$ cat src/rtl/link_game_pkg.sv
// link_game_pkg: shared state encoding, pixel widths and timing defaults for the link game frame controller.
package link_game_pkg;
  localparam int X_W = 9;
  localparam int Y_W = 8;
  localparam int COL_W = 6;
  localparam int FRAME_CYCLES_DEF = 833334;
  localparam int WDOG_CYCLES_DEF = 65535;
  typedef enum logic [5:0] {
    S_INIT      = 6'b000001,
    S_IDLE      = 6'b000010,
    S_REG       = 6'b000100,
    S_APPLY     = 6'b001000,
    S_DRAW_MAP  = 6'b010000,
    S_DRAW_LINK = 6'b100000
  } state_t;
endpackage

$ cat src/rtl/frame_tick_gen.sv
// frame_tick_gen: free-running frame counter with pending-tick latch and saturating overrun count.
module frame_tick_gen import link_game_pkg::*; #(
  parameter int FRAME_CYCLES = FRAME_CYCLES_DEF
) (
  input  logic       clock,
  input  logic       reset,
  input  logic       in_idle,
  input  logic       pause,
  input  logic       idle_exit,
  output logic       tick_pending,
  output logic [7:0] overrun_cnt
);
  localparam int CW = FRAME_CYCLES > 1 ? $clog2(FRAME_CYCLES) : 1;
  logic [CW-1:0] cnt_q, cnt_d;
  logic          pend_q, pend_d;
  logic [7:0]    ovr_q, ovr_d;
  logic          tick, hold;
  // a paused IDLE swallows ticks; otherwise a new tick beats the clear on IDLE exit
  always_comb begin
    tick = cnt_q == CW'(FRAME_CYCLES - 1);
    hold = in_idle && pause;
    cnt_d = tick ? '0 : cnt_q + CW'(1);
    pend_d = hold ? pend_q && !tick : tick || (pend_q && !idle_exit);
    ovr_d = (tick && pend_q && !hold && !idle_exit && ovr_q != 8'hFF) ? ovr_q + 8'd1 : ovr_q;
  end
  always_ff @(posedge clock) begin
    if (reset) begin
      cnt_q <= '0;
      pend_q <= 1'b0;
      ovr_q <= '0;
    end else begin
      cnt_q <= cnt_d;
      pend_q <= pend_d;
      ovr_q <= ovr_d;
    end
  end
  assign tick_pending = pend_q;
  assign overrun_cnt = ovr_q;
endmodule

$ cat src/rtl/link_frame_ctrl.sv
// link_frame_ctrl: per-frame sequencer for the character/map draw phases with VGA pixel mux.
// Define LINK_FRAME_CTRL_WDOG_EN to enable the draw-phase watchdog and draw_timeout flag.
module link_frame_ctrl import link_game_pkg::*; #(
  parameter int FRAME_CYCLES = FRAME_CYCLES_DEF,
  parameter int WDOG_CYCLES = WDOG_CYCLES_DEF
) (
  input  logic             clock,
  input  logic             reset,
  input  logic             pause,
  input  logic             map_draw_done,
  input  logic             link_draw_done,
  input  logic [X_W-1:0]   map_x,
  input  logic [Y_W-1:0]   map_y,
  input  logic [COL_W-1:0] map_colour,
  input  logic             map_write,
  input  logic [X_W-1:0]   link_x,
  input  logic [Y_W-1:0]   link_y,
  input  logic [COL_W-1:0] link_colour,
  input  logic             link_write,
  output logic             init,
  output logic             idle,
  output logic             reg_action,
  output logic             apply_action,
  output logic             draw_map,
  output logic             draw_link,
  output logic [X_W-1:0]   vga_x,
  output logic [Y_W-1:0]   vga_y,
  output logic [COL_W-1:0] vga_colour,
  output logic             vga_write,
  output logic [7:0]       overrun_cnt,
  output logic             draw_timeout
);
  state_t state_q, state_d;
  logic   tick_pending, idle_exit, wd_hit;
  if (WDOG_CYCLES < 1 || WDOG_CYCLES > 65536) begin : g_bad_wdog
    $error("WDOG_CYCLES must fit the 16-bit watchdog counter");
  end
  frame_tick_gen #(.FRAME_CYCLES(FRAME_CYCLES)) u_tick (
    .clock(clock),
    .reset(reset),
    .in_idle(idle),
    .pause(pause),
    .idle_exit(idle_exit),
    .tick_pending(tick_pending),
    .overrun_cnt(overrun_cnt)
  );
`ifdef LINK_FRAME_CTRL_WDOG_EN
  logic [15:0] wd_q, wd_d;
  logic        to_q, to_d;
  always_comb begin
    wd_hit = (draw_map || draw_link) && wd_q == 16'(WDOG_CYCLES - 1);
    wd_d = (draw_map || draw_link) && state_d == state_q ? wd_q + 16'd1 : '0;
    to_d = to_q || wd_hit;
  end
  always_ff @(posedge clock) begin
    if (reset) begin
      wd_q <= '0;
      to_q <= 1'b0;
    end else begin
      wd_q <= wd_d;
      to_q <= to_d;
    end
  end
  assign draw_timeout = to_q;
`else
  assign wd_hit = 1'b0;
  assign draw_timeout = 1'b0;
`endif
  assign idle_exit = idle && tick_pending && !pause;
  always_comb begin
    state_d = state_q;
    case (state_q)
      S_INIT:      state_d = S_IDLE;
      S_IDLE:      state_d = idle_exit ? S_REG : S_IDLE;
      S_REG:       state_d = S_APPLY;
      S_APPLY:     state_d = S_DRAW_MAP;
      S_DRAW_MAP:  state_d = map_draw_done || wd_hit ? S_DRAW_LINK : S_DRAW_MAP;
      S_DRAW_LINK: state_d = link_draw_done || wd_hit ? S_IDLE : S_DRAW_LINK;
      default:     state_d = S_INIT;
    endcase
  end
  always_ff @(posedge clock) begin
    if (reset) state_q <= S_INIT;
    else state_q <= state_d;
  end
  assign init = state_q == S_INIT;
  assign idle = state_q == S_IDLE;
  assign reg_action = state_q == S_REG;
  assign apply_action = state_q == S_APPLY;
  assign draw_map = state_q == S_DRAW_MAP;
  assign draw_link = state_q == S_DRAW_LINK;
  assign vga_x = draw_map ? map_x : draw_link ? link_x : '0;
  assign vga_y = draw_map ? map_y : draw_link ? link_y : '0;
  assign vga_colour = draw_map ? map_colour : draw_link ? link_colour : '0;
  assign vga_write = draw_map ? map_write : draw_link ? link_write : 1'b0;
endmodule

$ cat config.mk
export PLATFORM = asap7
export DESIGN_NAME = link_frame_ctrl
export DESIGN_NICKNAME = d
export VERILOG_FILES = /design/src/rtl/link_game_pkg.sv /design/src/rtl/frame_tick_gen.sv /design/src/rtl/link_frame_ctrl.sv
export SDC_FILE = /design/constraint.sdc
export NUM_CORES = 1
export LEC_CHECK = 0
export ABC_AREA = 1
export BUFFER_PORTS_ARGS = -buffer_cell BUFx4_ASAP7_75t_R
export CAP_MARGIN = 15
export CORE_MARGIN = 1
export CORE_UTILIZATION = 53
export CORNER = TC
export CTS_CLUSTER_DIAMETER = 8
export DETAILED_ROUTE_END_ITERATION = 8
export HOLD_SLACK_MARGIN = 6.0
export PLACE_DENSITY = 0.88
export SLEW_MARGIN = 10
export SYNTH_ARGS = -nofsm -noshare
export SYNTH_HDL_FRONTEND = slang
export SYNTH_SLANG_ARGS = --single-unit
$ cat constraint.sdc
# times in ps, capacitances in fF
create_clock -name clock -period 408 [get_ports clock]
set_input_delay 20.4 -clock clock [delete_from_list [all_inputs] [get_ports clock]]
set_output_delay 20.4 -clock clock [all_outputs]
set_load 5 [all_outputs]
* After elaboration in Yosys (flattened, before gate mapping) *
Index checks and enable logic that the tools add are counted.

cells by class
  add/subtract/negate cells = 2
  multiply operators = 0
  div/mod/pow operators = 0
  magnitude comparators = 0
  equal/unequal tests = 8
  shift-type cells = 0
  muxes and demuxes = 13
  bitwise operators = 0
  reductions and logical operators = 15

operator list
  kind                   number
  $pmux 6 s6             1
  $mux 6                 4
  $add 20x1->20 const B  1
  $eq 20x20->1 const B   1
  $mux 9                 2
  $mux 8                 2
  $logic_and 1x1->1      9
  $add 8x1->8 const B    1
  $ne 8x8->1 const B     1
  $eq 6x1->1 const B     1
  $eq 6x2->1 const B     1
  $eq 6x3->1 const B     1
  $eq 6x4->1 const B     1
  $eq 6x5->1 const B     1
  $eq 6x6->1 const B     1
  $logic_not 1->1        4
  $mux 1                 3
  $mux 3                 1
  $reduce_or 2->1        1
  $logic_or 1x1->1       1

storage, ports and cells
  register bits after elaboration = 35
  bits in latches = 0
  bits in writable memories = 0
  bits in read-only memories = 0
  output and inout port bits = 39
  word-level logic and storage cells = 42
  memories kept = 0

* Logic depth before layout (Yosys ltp) *
Gate-level depths: netlist of the first run.

  depth in word-level cells = 7
  gate-level depth with buffers = 9
  depth with buffers taken out = 8

* By module *
A second synthesis of the first run with hierarchy kept.

unflattened totals
  cell total of the unflattened synthesis = 282
  area total of the unflattened synthesis = 37.048 um2

modules (own cells, without submodules)
  module           times used  cells an instance  area an instance (um2)
  frame_tick_gen   1           200                27.542
  link_frame_ctrl  1           82                 9.506

* Worst setup path before layout of the first run *
No wires, ideal clock.

  path type = register to output
  start = reg state_q[2]
  end = out vga_x[7]
  arrival = 244.4 ps
  required time = 387.6 ps
  path slack = 143.2 ps
  cell stages (with the launch flop) = 7
  buffers on the path = 1
  path through = DFFHQNx1 -> AND2x4 -> AND3x4 -> NAND2x1 -> INVx1 -> BUFx2 -> AO32x1

RTL lines
  what                    line                   source
  start, declared         link_frame_ctrl.sv:33  state_t state_q, state_d;
  start signal, assigned  link_frame_ctrl.sv:84  else state_q <= state_d;
  $eq 6x5->1              link_frame_ctrl.sv:90  assign draw_map = state_q == S_DRAW_MAP;
  named net draw_map      link_frame_ctrl.sv:24  output logic draw_map,
  $mux 9                  link_frame_ctrl.sv:92  assign vga_x = draw_map ? map_x : draw_link ? link_x : '0;
  end, declared           link_frame_ctrl.sv:26  output logic [X_W-1:0] vga_x,

The timed path passes the listed nets, and every way through them passes these cells.

* Worst setup path in the final report of the first run *
  start = reg state_q[2]
  end = out vga_y[2]

on the way
  word-level cells in the longest chain between the ends = 3

RTL lines
  what           line                   source
  $eq 6x6->1     link_frame_ctrl.sv:91  assign draw_link = state_q == S_DRAW_LINK;
  $mux 8         link_frame_ctrl.sv:93  assign vga_y = draw_map ? map_y : draw_link ? link_y : '0;
  $mux 8 (*)     link_frame_ctrl.sv:93
  end, declared  link_frame_ctrl.sv:27  output logic [Y_W-1:0] vga_y,

Every way passes the cells marked *; elsewhere a longest branch is shown, timed or not.

==> run summary, run 1 <==
================================================================================
HPWL after detailed placement                                             593 µm
Synthesized net count                                                        346
Start-to-end type of the worst setup path                             reg -> out
Headroom to the max-slew limit                                             0.539
Syn Inst Count                                                               293
Cells along the critical path                                       AND2x4 > AND3x4 > NAND2x1 > INVx1 > AO32x1 > BUFx4
Clock buffers created by TritonCTS                                             5
Final Hold Slack                                                         11.5 ps
Die extent in y                                                          10.2 µm
Run status                                                             completed
Fraction of registers with async set/reset                                     0
Total negative slack for setup checks                                       0 ps
Number of sinks handled by clock tree synthesis                               35
Net switching power figure                                           0.0000601 W
Min Clock Period, post-route                                              382 ps
Setup repair after global routing missed its margin                        false
Data arrival time at the worst-slack endpoint                             362 ps
Actual slew at the worst max-slew pin                                     147 ps
Antenna cell count                                                             0
I/O pin total                                                                 92
Vias in the first global route                                              2782
Number of nets in the finished design                                        438
Floorplan die area                                                       103 µm²
Worst path max stage delay                                                 65 ps
Most common cell in the netlist                                            INVx1
Number of different library cells in the post-synthesis netlist               31
Syn-to-layout area delta                                                   31.2%
Startpoint of the most critical setup path                          state_q[2]$_SDFF_PP0_
Maximum resistive drop on vdd                                            1.66 mV
Core box area                                                           63.4 µm²
Drt wl/cell                                                              1.68 µm
FF-to-FF setup slack                                                      107 ps
Detail-routed via count per cell                                            6.42
Combined area of the multi-input logic cells                            21.8 µm²
Start point of the worst hold path                                         reset
Fillcell total                                                               340
Number of DRC markers after the initial detailed-route iteration              93
Final setup viols                                                              0
Power density over the cells                                         4620 nW/µm²
Crit share post-route                                                      0.937
Sequential share of power                                                  0.503
Worst-skew pair later-pin latency                                          53 ps
Synth Flop Type                                                         DFFHQNx1
Largest cells by area after synthesis                               DFFHQNx1, NAND2x1, AO32x1, NOR2x1, INVx1
Number of buffers on the longest clock path                                    2
Worst reg2reg path endpoint                                         state_q[5]$_SDFF_PP0_
Pre-antenna DRT Iters                                                          4
All-layer global routing usage                                            0.0894
Reg clk slew, reported paths                                               32 ps
Share of post-route cells with drive strength above 1                      0.371
Worst reg2reg startpoint                                            state_q[3]$_SDFF_PP0_
Largest fanout on the critical path                                           26
Internal portion of total power                                       0.000153 W
Max Clock Skew                                                           5.46 ps
Worst Hold End                                                      u_tick.tick_pending$_SDFF_PP0_
Top post-synthesis cells by count                                   INVx1, DFFHQNx1, NAND2x1
Switching part of the total                                                0.281
Slowest CP cell                                                         DFFHQNx1
TritonCTS clock tree                                                        done
Number of vias after detailed routing                                       2845
Starting density of the core                                               0.556
CTS H-tree lvls                                                                2
Port buffer count                                                             90
Largest area contributor in the netlist                                 DFFHQNx1
Flop and latch count out of synthesis                                         35
Wirelength, routed                                                        746 µm
Critical Path Start Type                                                    flop
First-pass GRT wire length                                               1190 µm
Total congestion overflow after global routing                                 0
Fraction of synthesized cell area taken by the top area cell type          0.289
Post-synthesis instance area                                            35.3 µm²
Register area share after synthesis                                        0.289
Global placer's final weighted congestion                                  0.521
Clock power frac                                                           0.281
Type of the worst min-delay path                                       in -> reg
Sequential standard cell area                                           10.2 µm²
Sort of element at the end of the critical path                     primary output
Yosys warning total                                                            1
Number of cells traversed by the worst hold path                               4
Fmax                                                                    2620 MHz
Die outline width                                                        10.2 µm
Number of maximum-capacitance constraint violations                            0
Required time reported for the critical path endpoint                     388 ps
Reg2Reg Depth                                                                  7
CTS Root Cell                                                              BUFx2
Antenna viol nets, final                                                       0
Standard-cell rows                                                            29
Combinational Power Share                                                  0.216
Static power due to leakage                                              45.4 nW
Setup repair bufs after CTS                                                    0
Number of hold violations in the final report                                  0
Maximum number of pins on one net before global-route repair                  27
Post-synthesis average cell area                                       0.120 µm²
Total count of max-transition violations in the final report                   0
Detailed-route DRC error count                                                 0
================================================================================
worst max path at each step:
stage | endpoint | slack, ps | cells past startpoint
after floorplan | vga_x[7] | 143 | 6
after CTS | vga_x[7] | 29 | 6
final | vga_y[2] | 26 | 6
after global placement | vga_x[3] | 100 | 6
after detailed placement | vga_y[1] | 94 | 6
after global routing | vga_x[7] | 10 | 6
through the flow:
stage                     instance area (µm²)  std cells   util  power (W)  setup slack, ps
after CTS                                46.3        443  0.729   0.000214             29.3
after floorplan                          35.3        293      -   0.000140              143
after global placement                   45.1        430  0.712   0.000157             99.8
after detailed placement                 45.1        430  0.712   0.000157             94.5
after global routing                     46.3        443  0.729   0.000219             10.2
final                                    46.3        443  0.729   0.000214             25.8
worst max-delay path: cells and delay by family (launching register included):
kind | cells | cell delay [ps]
buffers and inverters | 2 | 90
AOI/OAI and AO/OA | 1 | 55
DFF | 1 | 65
and+or+nand+nor | 3 | 94
layout by cell type, fill, tap and decap left out, types with 12 or more instances in the layout:
cell type and n:
AND3x1 13, OAI21x1 12, NAND3x1 12, AOI21x1 13, BUFx4 90, INVx1 45, DFFHQNx1 35, NAND2x1 35
AO32x1 24, NOR2x1 31
layout make-up:
type,instances,share of cell area
clock buffer,7,0.0148
multi-input combinational,198,0.471
tie,1,0.000945
sequential,35,0.221
tap,58,0.0366
timing repair buffer,96,0.208
inverter,48,0.0476
logic make-up (layout without fill, tap and decap cells):
logic type                Yosys count  after routing  synth area share
xor gates and xnor gates            8              8            0.0364
other                               1              1           0.00124
DFF                                35             35             0.289
and+or+nand+nor                   129            129             0.384
AOI/OAI and AO/OA                  61             61             0.198
buffers and inverters              59            151            0.0906
per-layer routing:
layer  vias to the layer above  track usage  routed length [µm]
M7                           -            0                   0
M6                           0            0                   0
M5                           0       0.0453                  94
M4                          88       0.0330                  56
M3                         164        0.182                 347
M2                        1440        0.176                 247
M1                        1153            -                   -
power groups by stage:
stage	Clock, W	Combinational [W]	Sequential, W
after detailed placement	0	0.0000450	0.000112
after floorplan	0	0.0000289	0.000112
after CTS	0.0000609	0.0000460	0.000107
final	0.0000601	0.0000461	0.000107
after global placement	0	0.0000447	0.000112
after global routing	0.0000637	0.0000478	0.000107
registers in the layout, indices dropped and copies added (netlist names):
register and flops:
u_tick.overrun_cnt 8, state_q 6, u_tick.tick_pending 1, u_tick.cnt_q 20
what timing repair did:
action                                 4_1_cts  5_1_grt
gates resized for setup                      0        0
endpoints found under the hold margin       13        0
hold buffers                                 6        0
(Power assumes the default switching activity.)
==> run 2: changes to the inputs <==
--- a/config.mk
+++ b/config.mk
@@ -9,12 +9,13 @@
 export BUFFER_PORTS_ARGS = -buffer_cell BUFx4_ASAP7_75t_R
 export CAP_MARGIN = 15
 export CORE_MARGIN = 1
-export CORE_UTILIZATION = 53
+export CORE_UTILIZATION = 52
 export CORNER = TC
 export CTS_CLUSTER_DIAMETER = 8
 export DETAILED_ROUTE_END_ITERATION = 8
-export HOLD_SLACK_MARGIN = 6.0
-export PLACE_DENSITY = 0.88
+export GPL_TIMING_DRIVEN = 0
+export HOLD_SLACK_MARGIN = 10.0
+export PLACE_DENSITY = 0.87
 export SLEW_MARGIN = 10
 export SYNTH_ARGS = -nofsm -noshare
 export SYNTH_HDL_FRONTEND = slang
==> constraint.sdc (replaced) <==
# times in ps, capacitances in fF
create_clock -name clock -period 375 [get_ports clock]
set_input_delay 18.75 -clock clock [delete_from_list [all_inputs] [get_ports clock]]
set_output_delay 18.75 -clock clock [all_outputs]
set_load 5 [all_outputs]
==> run 2 against run 1 <==
Effect of this change: combinational power up 15%; core utilization down 1.6 points; count of clock-buffer cells in the layout down 1; cell count up 2.9%; total power up 4.5%; sequential power up 9%; critical path depth up 1; via count up 1.4%; register-to-register slack worse by 13 ps; die area up 1.5%; hold slack better by 2.8 ps; critical endpoint is now vga_y[3]; highest routed layer unchanged.
==> run summary, run 2 (synthesis results as in run 1) <==
=====================================================================================
Worst-skew pair later-pin latency                                               52 ps   about the same
HPWL after detailed placement                                                  625 µm   +5.4%
First-pass GRT wire length                                                    1220 µm   +2.4%
M3 WL post-DR                                                                  367 µm   +5.8%
Core box area                                                                66.0 µm²   +4.1%
Power density over the cells                                              4740 nW/µm²   +2.7%
Total count of max-transition violations in the final report                        0   unchanged
Wirelength, routed                                                             750 µm   +0.54%
Floorplan die area                                                            105 µm²   +1.5%
Number of sinks handled by clock tree synthesis                                    35   unchanged
Most flop-heavy register                                                 u_tick.cnt_q
Most frequent standard cell in the layout excluding fill and tap cells          BUFx4
Die extent in y                                                               10.2 µm   +0.77%
CTS H-tree lvls                                                                     2   unchanged
Share of post-route cells with drive strength above 1                           0.389   +0.0175
Largest fanout on the critical path                                                10   -62%
Global placer's final weighted congestion                                       0.521   about the same
M4 WL                                                                           45 µm   -20%
Clock buffers created by TritonCTS                                                  5   unchanged
Fillcell total                                                                    368   +8.2%
Post-Route Utilization                                                          0.713   -0.0162
Standard-cell rows                                                                 30   +3.4%
Max Clock Skew                                                                5.40 ps   -0.0645 ps
Type of the worst min-delay path                                            in -> reg
Min Clock Period, post-route                                                   351 ps
Vias in the first global route                                                   2982   +7.2%
Combined area of the multi-input logic cells                                 21.8 µm²   unchanged
Number of hold violations in the final report                                       0   unchanged
Routed length on M2                                                            248 µm   +0.40%
Run status                                                                  completed
Static power due to leakage                                                   46.7 nW   +2.9%
Reg clk slew, reported paths                                                    33 ps   +2 ps
Sort of element at the end of the critical path                          primary output
Number of DRC markers after the initial detailed-route iteration                   54   -42%
Port buffer count                                                                  89   -1.1%
Commonest cells after routing, fill and taps aside                       BUFx4, INVx1, NAND2x1, DFFHQNx1, NOR2x1
Data arrival time at the worst-slack endpoint                                  332 ps   -30 ps
Syn-to-layout area delta                                                        33.6%
Starting density of the core                                                    0.534   -0.0221
CTS Root Cell                                                                   BUFx2
Critical Path Start Type                                                         flop
Final setup viols                                                                   0   unchanged
Detail-routed via count per cell                                                 6.33   -1.5%
Largest register FFs                                                               20   unchanged
All-layer global routing usage                                                 0.0897   +0.000237
Crit share post-route                                                           0.936
Fmax                                                                         2850 MHz
Detailed-route DRC error count                                                      0   unchanged
Antenna cell count                                                                  0   unchanged
Die outline width                                                             10.2 µm   +0.77%
Antenna viol nets, final                                                            0   unchanged
Total congestion overflow after global routing                                      0   unchanged
Number of nets in the finished design                                             449   +2.5%
Pre-antenna DRT Iters                                                               3   -1
Number of vias after detailed routing                                            2886   +1.4%
Setup repair after global routing missed its margin                             false
Maximum number of pins on one net before global-route repair                       11   -59%
I/O pin total                                                                      92   unchanged
Number of buffers on the longest clock path                                         2   unchanged
Final Hold Slack                                                              14.3 ps   +2.83 ps
TritonCTS clock tree                                                             done
Resize count post-CTS                                                               0   unchanged
Total negative slack for setup checks                                            0 ps   unchanged
Headroom to the max-slew limit                                                  0.688   +0.149
Required time reported for the critical path endpoint                          356 ps   -31 ps
Maximum resistive drop on vdd                                                 1.56 mV   -6.0%
FF-to-FF setup slack                                                            94 ps   -13 ps
Drt wl/cell                                                                   1.64 µm   -2.3%
Start-to-end type of the worst setup path                                  reg -> out
Actual slew at the worst max-slew pin                                         99.8 ps   -47.7 ps
Sequential standard cell area                                                10.2 µm²   unchanged
Number of maximum-capacitance constraint violations                                 0   unchanged
=====================================================================================
## run 2: area by class of cell
| cell class | count | share of cell area |
|---|---|---|
| multi-input cells | 198 | 0.463 |
| clock inverters | 1 | 0.00155 |
| flip-flops and latches | 35 | 0.217 |
| well taps | 60 | 0.0371 |
| tie cells | 1 | 0.000929 |
| inverters | 48 | 0.0467 |
| repair buffers | 96 | 0.204 |
| plain buffers | 11 | 0.0210 |
| clock buffers | 6 | 0.00929 |
## run 2: timing repair
item | CTS | global route
hold buffers | 7 | 0
hold endpoints to repair | 13 | 0
setup buffers | 0 | 0
## run 2: final timing paths
path	from	endpoint	cells after the start
max	state_q[2]$_SDFF_PP0_	vga_y[3]	7
min	pause	state_q[2]$_SDFF_PP0_	4
max reg2reg	u_tick.cnt_q[0]$_SDFF_PP0_	u_tick.cnt_q[16]$_SDFF_PP0_	8
min reg2reg	u_tick.cnt_q[18]$_SDFF_PP0_	u_tick.cnt_q[18]$_SDFF_PP0_	1
## run 2: critical path, cell delays in order, from the launching register on
cell,delay [ps]
DFFHQNx1,65
AND2x4,31
AND3x4,30
NAND2x1,19
INVx1,26
BUFx2,38
AO32x1,36
BUFx4,32
## run 2: metal layers
layer | share of wire | vias up | global-route usage
M1 | - | 1175 | -
M7 | 0 | - | 0
M5 | 0.12 | 0 | 0.0413
M2 | 0.33 | 1469 | 0.184
M6 | 0 | 0 | 0
M4 | 0.060 | 96 | 0.0248
M3 | 0.49 | 146 | 0.185
## run 2: report_power, final
part	internal (W)	switching [W]	total, W
sequential	0.000113	0.00000386	0.000117
combinational	0.0000265	0.0000264	0.0000530
clock	0.0000174	0.0000361	0.0000535
total	0.000157	0.0000664	0.000223
## run 2: stage by stage
step / setup slack [ps] / std cells / total power, W / instance area, µm²
final: 24.0 / 456 / 0.000223 / 47.1
after detailed placement: 90.9 / 442 / 0.000174 / 46.1
after CTS: 27.5 / 456 / 0.000224 / 47.1
after floorplan: 112 / 293 / 0.000153 / 35.3
after global placement: 92.2 / 442 / 0.000173 / 46.1
after global routing: 11.2 / 456 / 0.000230 / 47.1
==> run 3: changes to the inputs <==
--- a/config.mk
+++ b/config.mk
@@ -9,13 +9,13 @@
 export BUFFER_PORTS_ARGS = -buffer_cell BUFx4_ASAP7_75t_R
 export CAP_MARGIN = 15
 export CORE_MARGIN = 1
-export CORE_UTILIZATION = 52
+export CORE_UTILIZATION = 53
 export CORNER = TC
 export CTS_CLUSTER_DIAMETER = 8
 export DETAILED_ROUTE_END_ITERATION = 8
 export GPL_TIMING_DRIVEN = 0
 export HOLD_SLACK_MARGIN = 10.0
-export PLACE_DENSITY = 0.87
+export PLACE_DENSITY = 0.88
 export SLEW_MARGIN = 10
 export SYNTH_ARGS = -nofsm -noshare
 export SYNTH_HDL_FRONTEND = slang
==> constraint.sdc (replaced) <==
# times in ps, capacitances in fF
create_clock -name clock -period 410 [get_ports clock]
set_input_delay 20.5 -clock clock [delete_from_list [all_inputs] [get_ports clock]]
set_output_delay 20.5 -clock clock [all_outputs]
set_load 5 [all_outputs]
==> run 3 against run 2 <==
Effect of this change: first-iteration DRC count decreased by 17%; via count about the same; critical endpoint is now vga_y[2]; setup slack improved by 37 ps; cell area increased by 0.31%; highest routed layer unchanged.
==> run summary, run 3 (synthesis results as in run 1) <==
=====================================================================================
TritonCTS clock tree                                                             done
Number of nets in the finished design                                             449   unchanged
Number of hold violations in the final report                                       0   unchanged
Final standard cell count with taps included and fillers excluded                 455   -0.22%
Antenna viol nets, final                                                            0   unchanged
Die outline width                                                             10.2 µm   -0.76%
Number of vias after detailed routing                                            2887   +0.035%
Type of the worst min-delay path                                            in -> reg
Run status                                                                  completed
Sequential standard cell area                                                10.2 µm²   unchanged
Commonest cells after routing, fill and taps aside                       BUFx4, INVx1, NAND2x1, DFFHQNx1, NOR2x1
Standard-cell rows                                                                 29   -3.3%
Final setup viols                                                                   0   unchanged
Number of buffers on the longest clock path                                         2   unchanged
Worst-skew pair later-pin latency                                               51 ps   about the same
Number of maximum-capacitance constraint violations                                 0   unchanged
Static power due to leakage                                                   47.0 nW   +0.64%
Internal portion of total power                                            0.000155 W   -1.2%
CTS H-tree lvls                                                                     2   unchanged
Combinational Power Share                                                       0.225   -0.012
Drt wl/cell                                                                   1.67 µm   +1.3%
Net switching power figure                                                0.0000606 W   -8.8%
Starting density of the core                                                    0.556   +0.0221
Data arrival time at the worst-slack endpoint                                  328 ps   -4 ps
Reg2Reg Depth                                                                       8   unchanged
Max Clock Skew                                                                4.69 ps   -0.706 ps
Most flop-heavy register                                                 u_tick.cnt_q
All-layer global routing usage                                                 0.0918   +0.00218
Vias in the first global route                                                   2902   -2.7%
Setup repair bufs after CTS                                                         0   unchanged
Sequential share of power                                                       0.496   -0.027
Number of DRC markers after the initial detailed-route iteration                   45   -17%
Headroom to the max-slew limit                                                  0.674   -0.0141
Placement-stage worst setup slack                                              125 ps   +34.5 ps
Clock power frac                                                                0.279   +0.039
Largest fanout on the critical path                                                10   unchanged
Setup WS post-layout                                                          61.1 ps   +37.1 ps
Number of placed instances, taps included                                         440   -0.45%
Actual slew at the worst max-slew pin                                          104 ps   +4.52 ps
Total negative slack for setup checks                                            0 ps   unchanged
Pre-antenna DRT Iters                                                               4   +1
I/O pin total                                                                      92   unchanged
Detailed-route DRC error count                                                      0   unchanged
Largest register FFs                                                               20   unchanged
Crit share post-route                                                           0.851
Min Clock Period, post-route                                                   349 ps
Maximum number of pins on one net before global-route repair                       11   unchanged
Switching part of the total                                                     0.281   -0.0165
Total congestion overflow after global routing                                      0   unchanged
CTS Root Cell                                                                   BUFx2
Core box area                                                                63.4 µm²   -4.0%
Number of sinks handled by clock tree synthesis                                    35   unchanged
Final Hold Slack                                                              15.0 ps   +0.751 ps
Critical Path Start Type                                                         flop
Required time reported for the critical path endpoint                          390 ps   +33 ps
Fillcell total                                                                    341   -7.3%
Sort of element at the end of the critical path                          primary output
Setup repair after global routing missed its margin                             false
First-pass GRT wire length                                                    1240 µm   +1.6%
Reg clk slew, reported paths                                                    33 ps   about the same
Detail-routed via count per cell                                                 6.35   +0.25%
Share of post-route cells with drive strength above 1                           0.390   +0.00154
Power density over the cells                                              4560 nW/µm²   -3.8%
Antenna cell count                                                                  0   unchanged
Clock buffers created by TritonCTS                                                  5   unchanged
Maximum resistive drop on vdd                                                 1.53 mV   -1.5%
Die extent in y                                                               10.2 µm   -0.76%
Port buffer count                                                                  89   unchanged
Total count of max-transition violations in the final report                        0   unchanged
Syn-to-layout area delta                                                        34.0%
Start-to-end type of the worst setup path                                  reg -> out
Floorplan die area                                                            103 µm²   -1.5%
Sum of internal, switching and leakage power                               0.000215 W   -3.5%
Most frequent standard cell in the layout excluding fill and tap cells          BUFx4
Fmax                                                                         2870 MHz
HPWL after detailed placement                                                  624 µm   -0.19%
Number of cells traversed by the worst hold path                                    4   unchanged
Global placer's final weighted congestion                                       0.521   about the same
Wirelength, routed                                                             758 µm   +1.1%
Combined area of the multi-input logic cells                                 21.8 µm²   unchanged
=====================================================================================
run 3: repair_timing:
item	in CTS	in global routing
resized for setup	0	0
endpoints found under the hold margin	13	0
hold buffers	7	0
run 3: routing by layer:
metal  routed length [µm]  part of all wire  global-route usage  vias to the layer above
M1                      -                 -                   -                     1176
M2                    253              0.33               0.183                     1462
M3                    378              0.50               0.201                      158
M4                     49             0.065              0.0282                       91
M5                     76              0.10              0.0315                        0
M6                      0                 0                   0                        0
M7                      0                 0                   0                        -
run 3: critical path: stages, from the launching register on:
cell and delay (ps):
DFFHQNx1 65, AND2x4 32, AND3x4 30, NAND2x1 18, INVx1 25, BUFx2 37, AO32x1 36, BUFx4 31
run 3: per-stage QoR:
step                utilization  instance area (µm²)
floorplan                     -                 35.3
global placement          0.726                 46.0
CTS                       0.745                 47.3
finish                    0.745                 47.3
detailed placement        0.726                 46.0
global route              0.745                 47.3
run 3: cell type report:
type | instances | share of cell area
clock buffer | 8 | 0.0151
tap | 58 | 0.0358
sequential | 35 | 0.216
inverter | 48 | 0.0466
tie | 1 | 0.000926
multi-input combinational | 198 | 0.462
buffer | 11 | 0.0210
timing repair buffer | 96 | 0.203
run 3: path summary, 6_finish.rpt:
kind / from / end / slack, ps
worst min-delay path: pause / state_q[2]$_SDFF_PP0_ / 15
worst max-delay path: state_q[2]$_SDFF_PP0_ / vga_y[2] / 61
worst max register to register: u_tick.cnt_q[0]$_SDFF_PP0_ / u_tick.cnt_q[16]$_SDFF_PP0_ / 128
worst min register to register: u_tick.cnt_q[18]$_SDFF_PP0_ / u_tick.cnt_q[18]$_SDFF_PP0_ / 52
run 3: power by group through the flow:
stage          sequential [W]  clock [W]  combinational [W]
4_1_cts              0.000107  0.0000608          0.0000484
6_report             0.000107  0.0000602          0.0000485
3_3_place_gp         0.000111          0          0.0000468
2_1_floorplan        0.000111          0          0.0000287
5_1_grt              0.000107  0.0000639          0.0000501
3_5_place_dp         0.000111          0          0.0000473
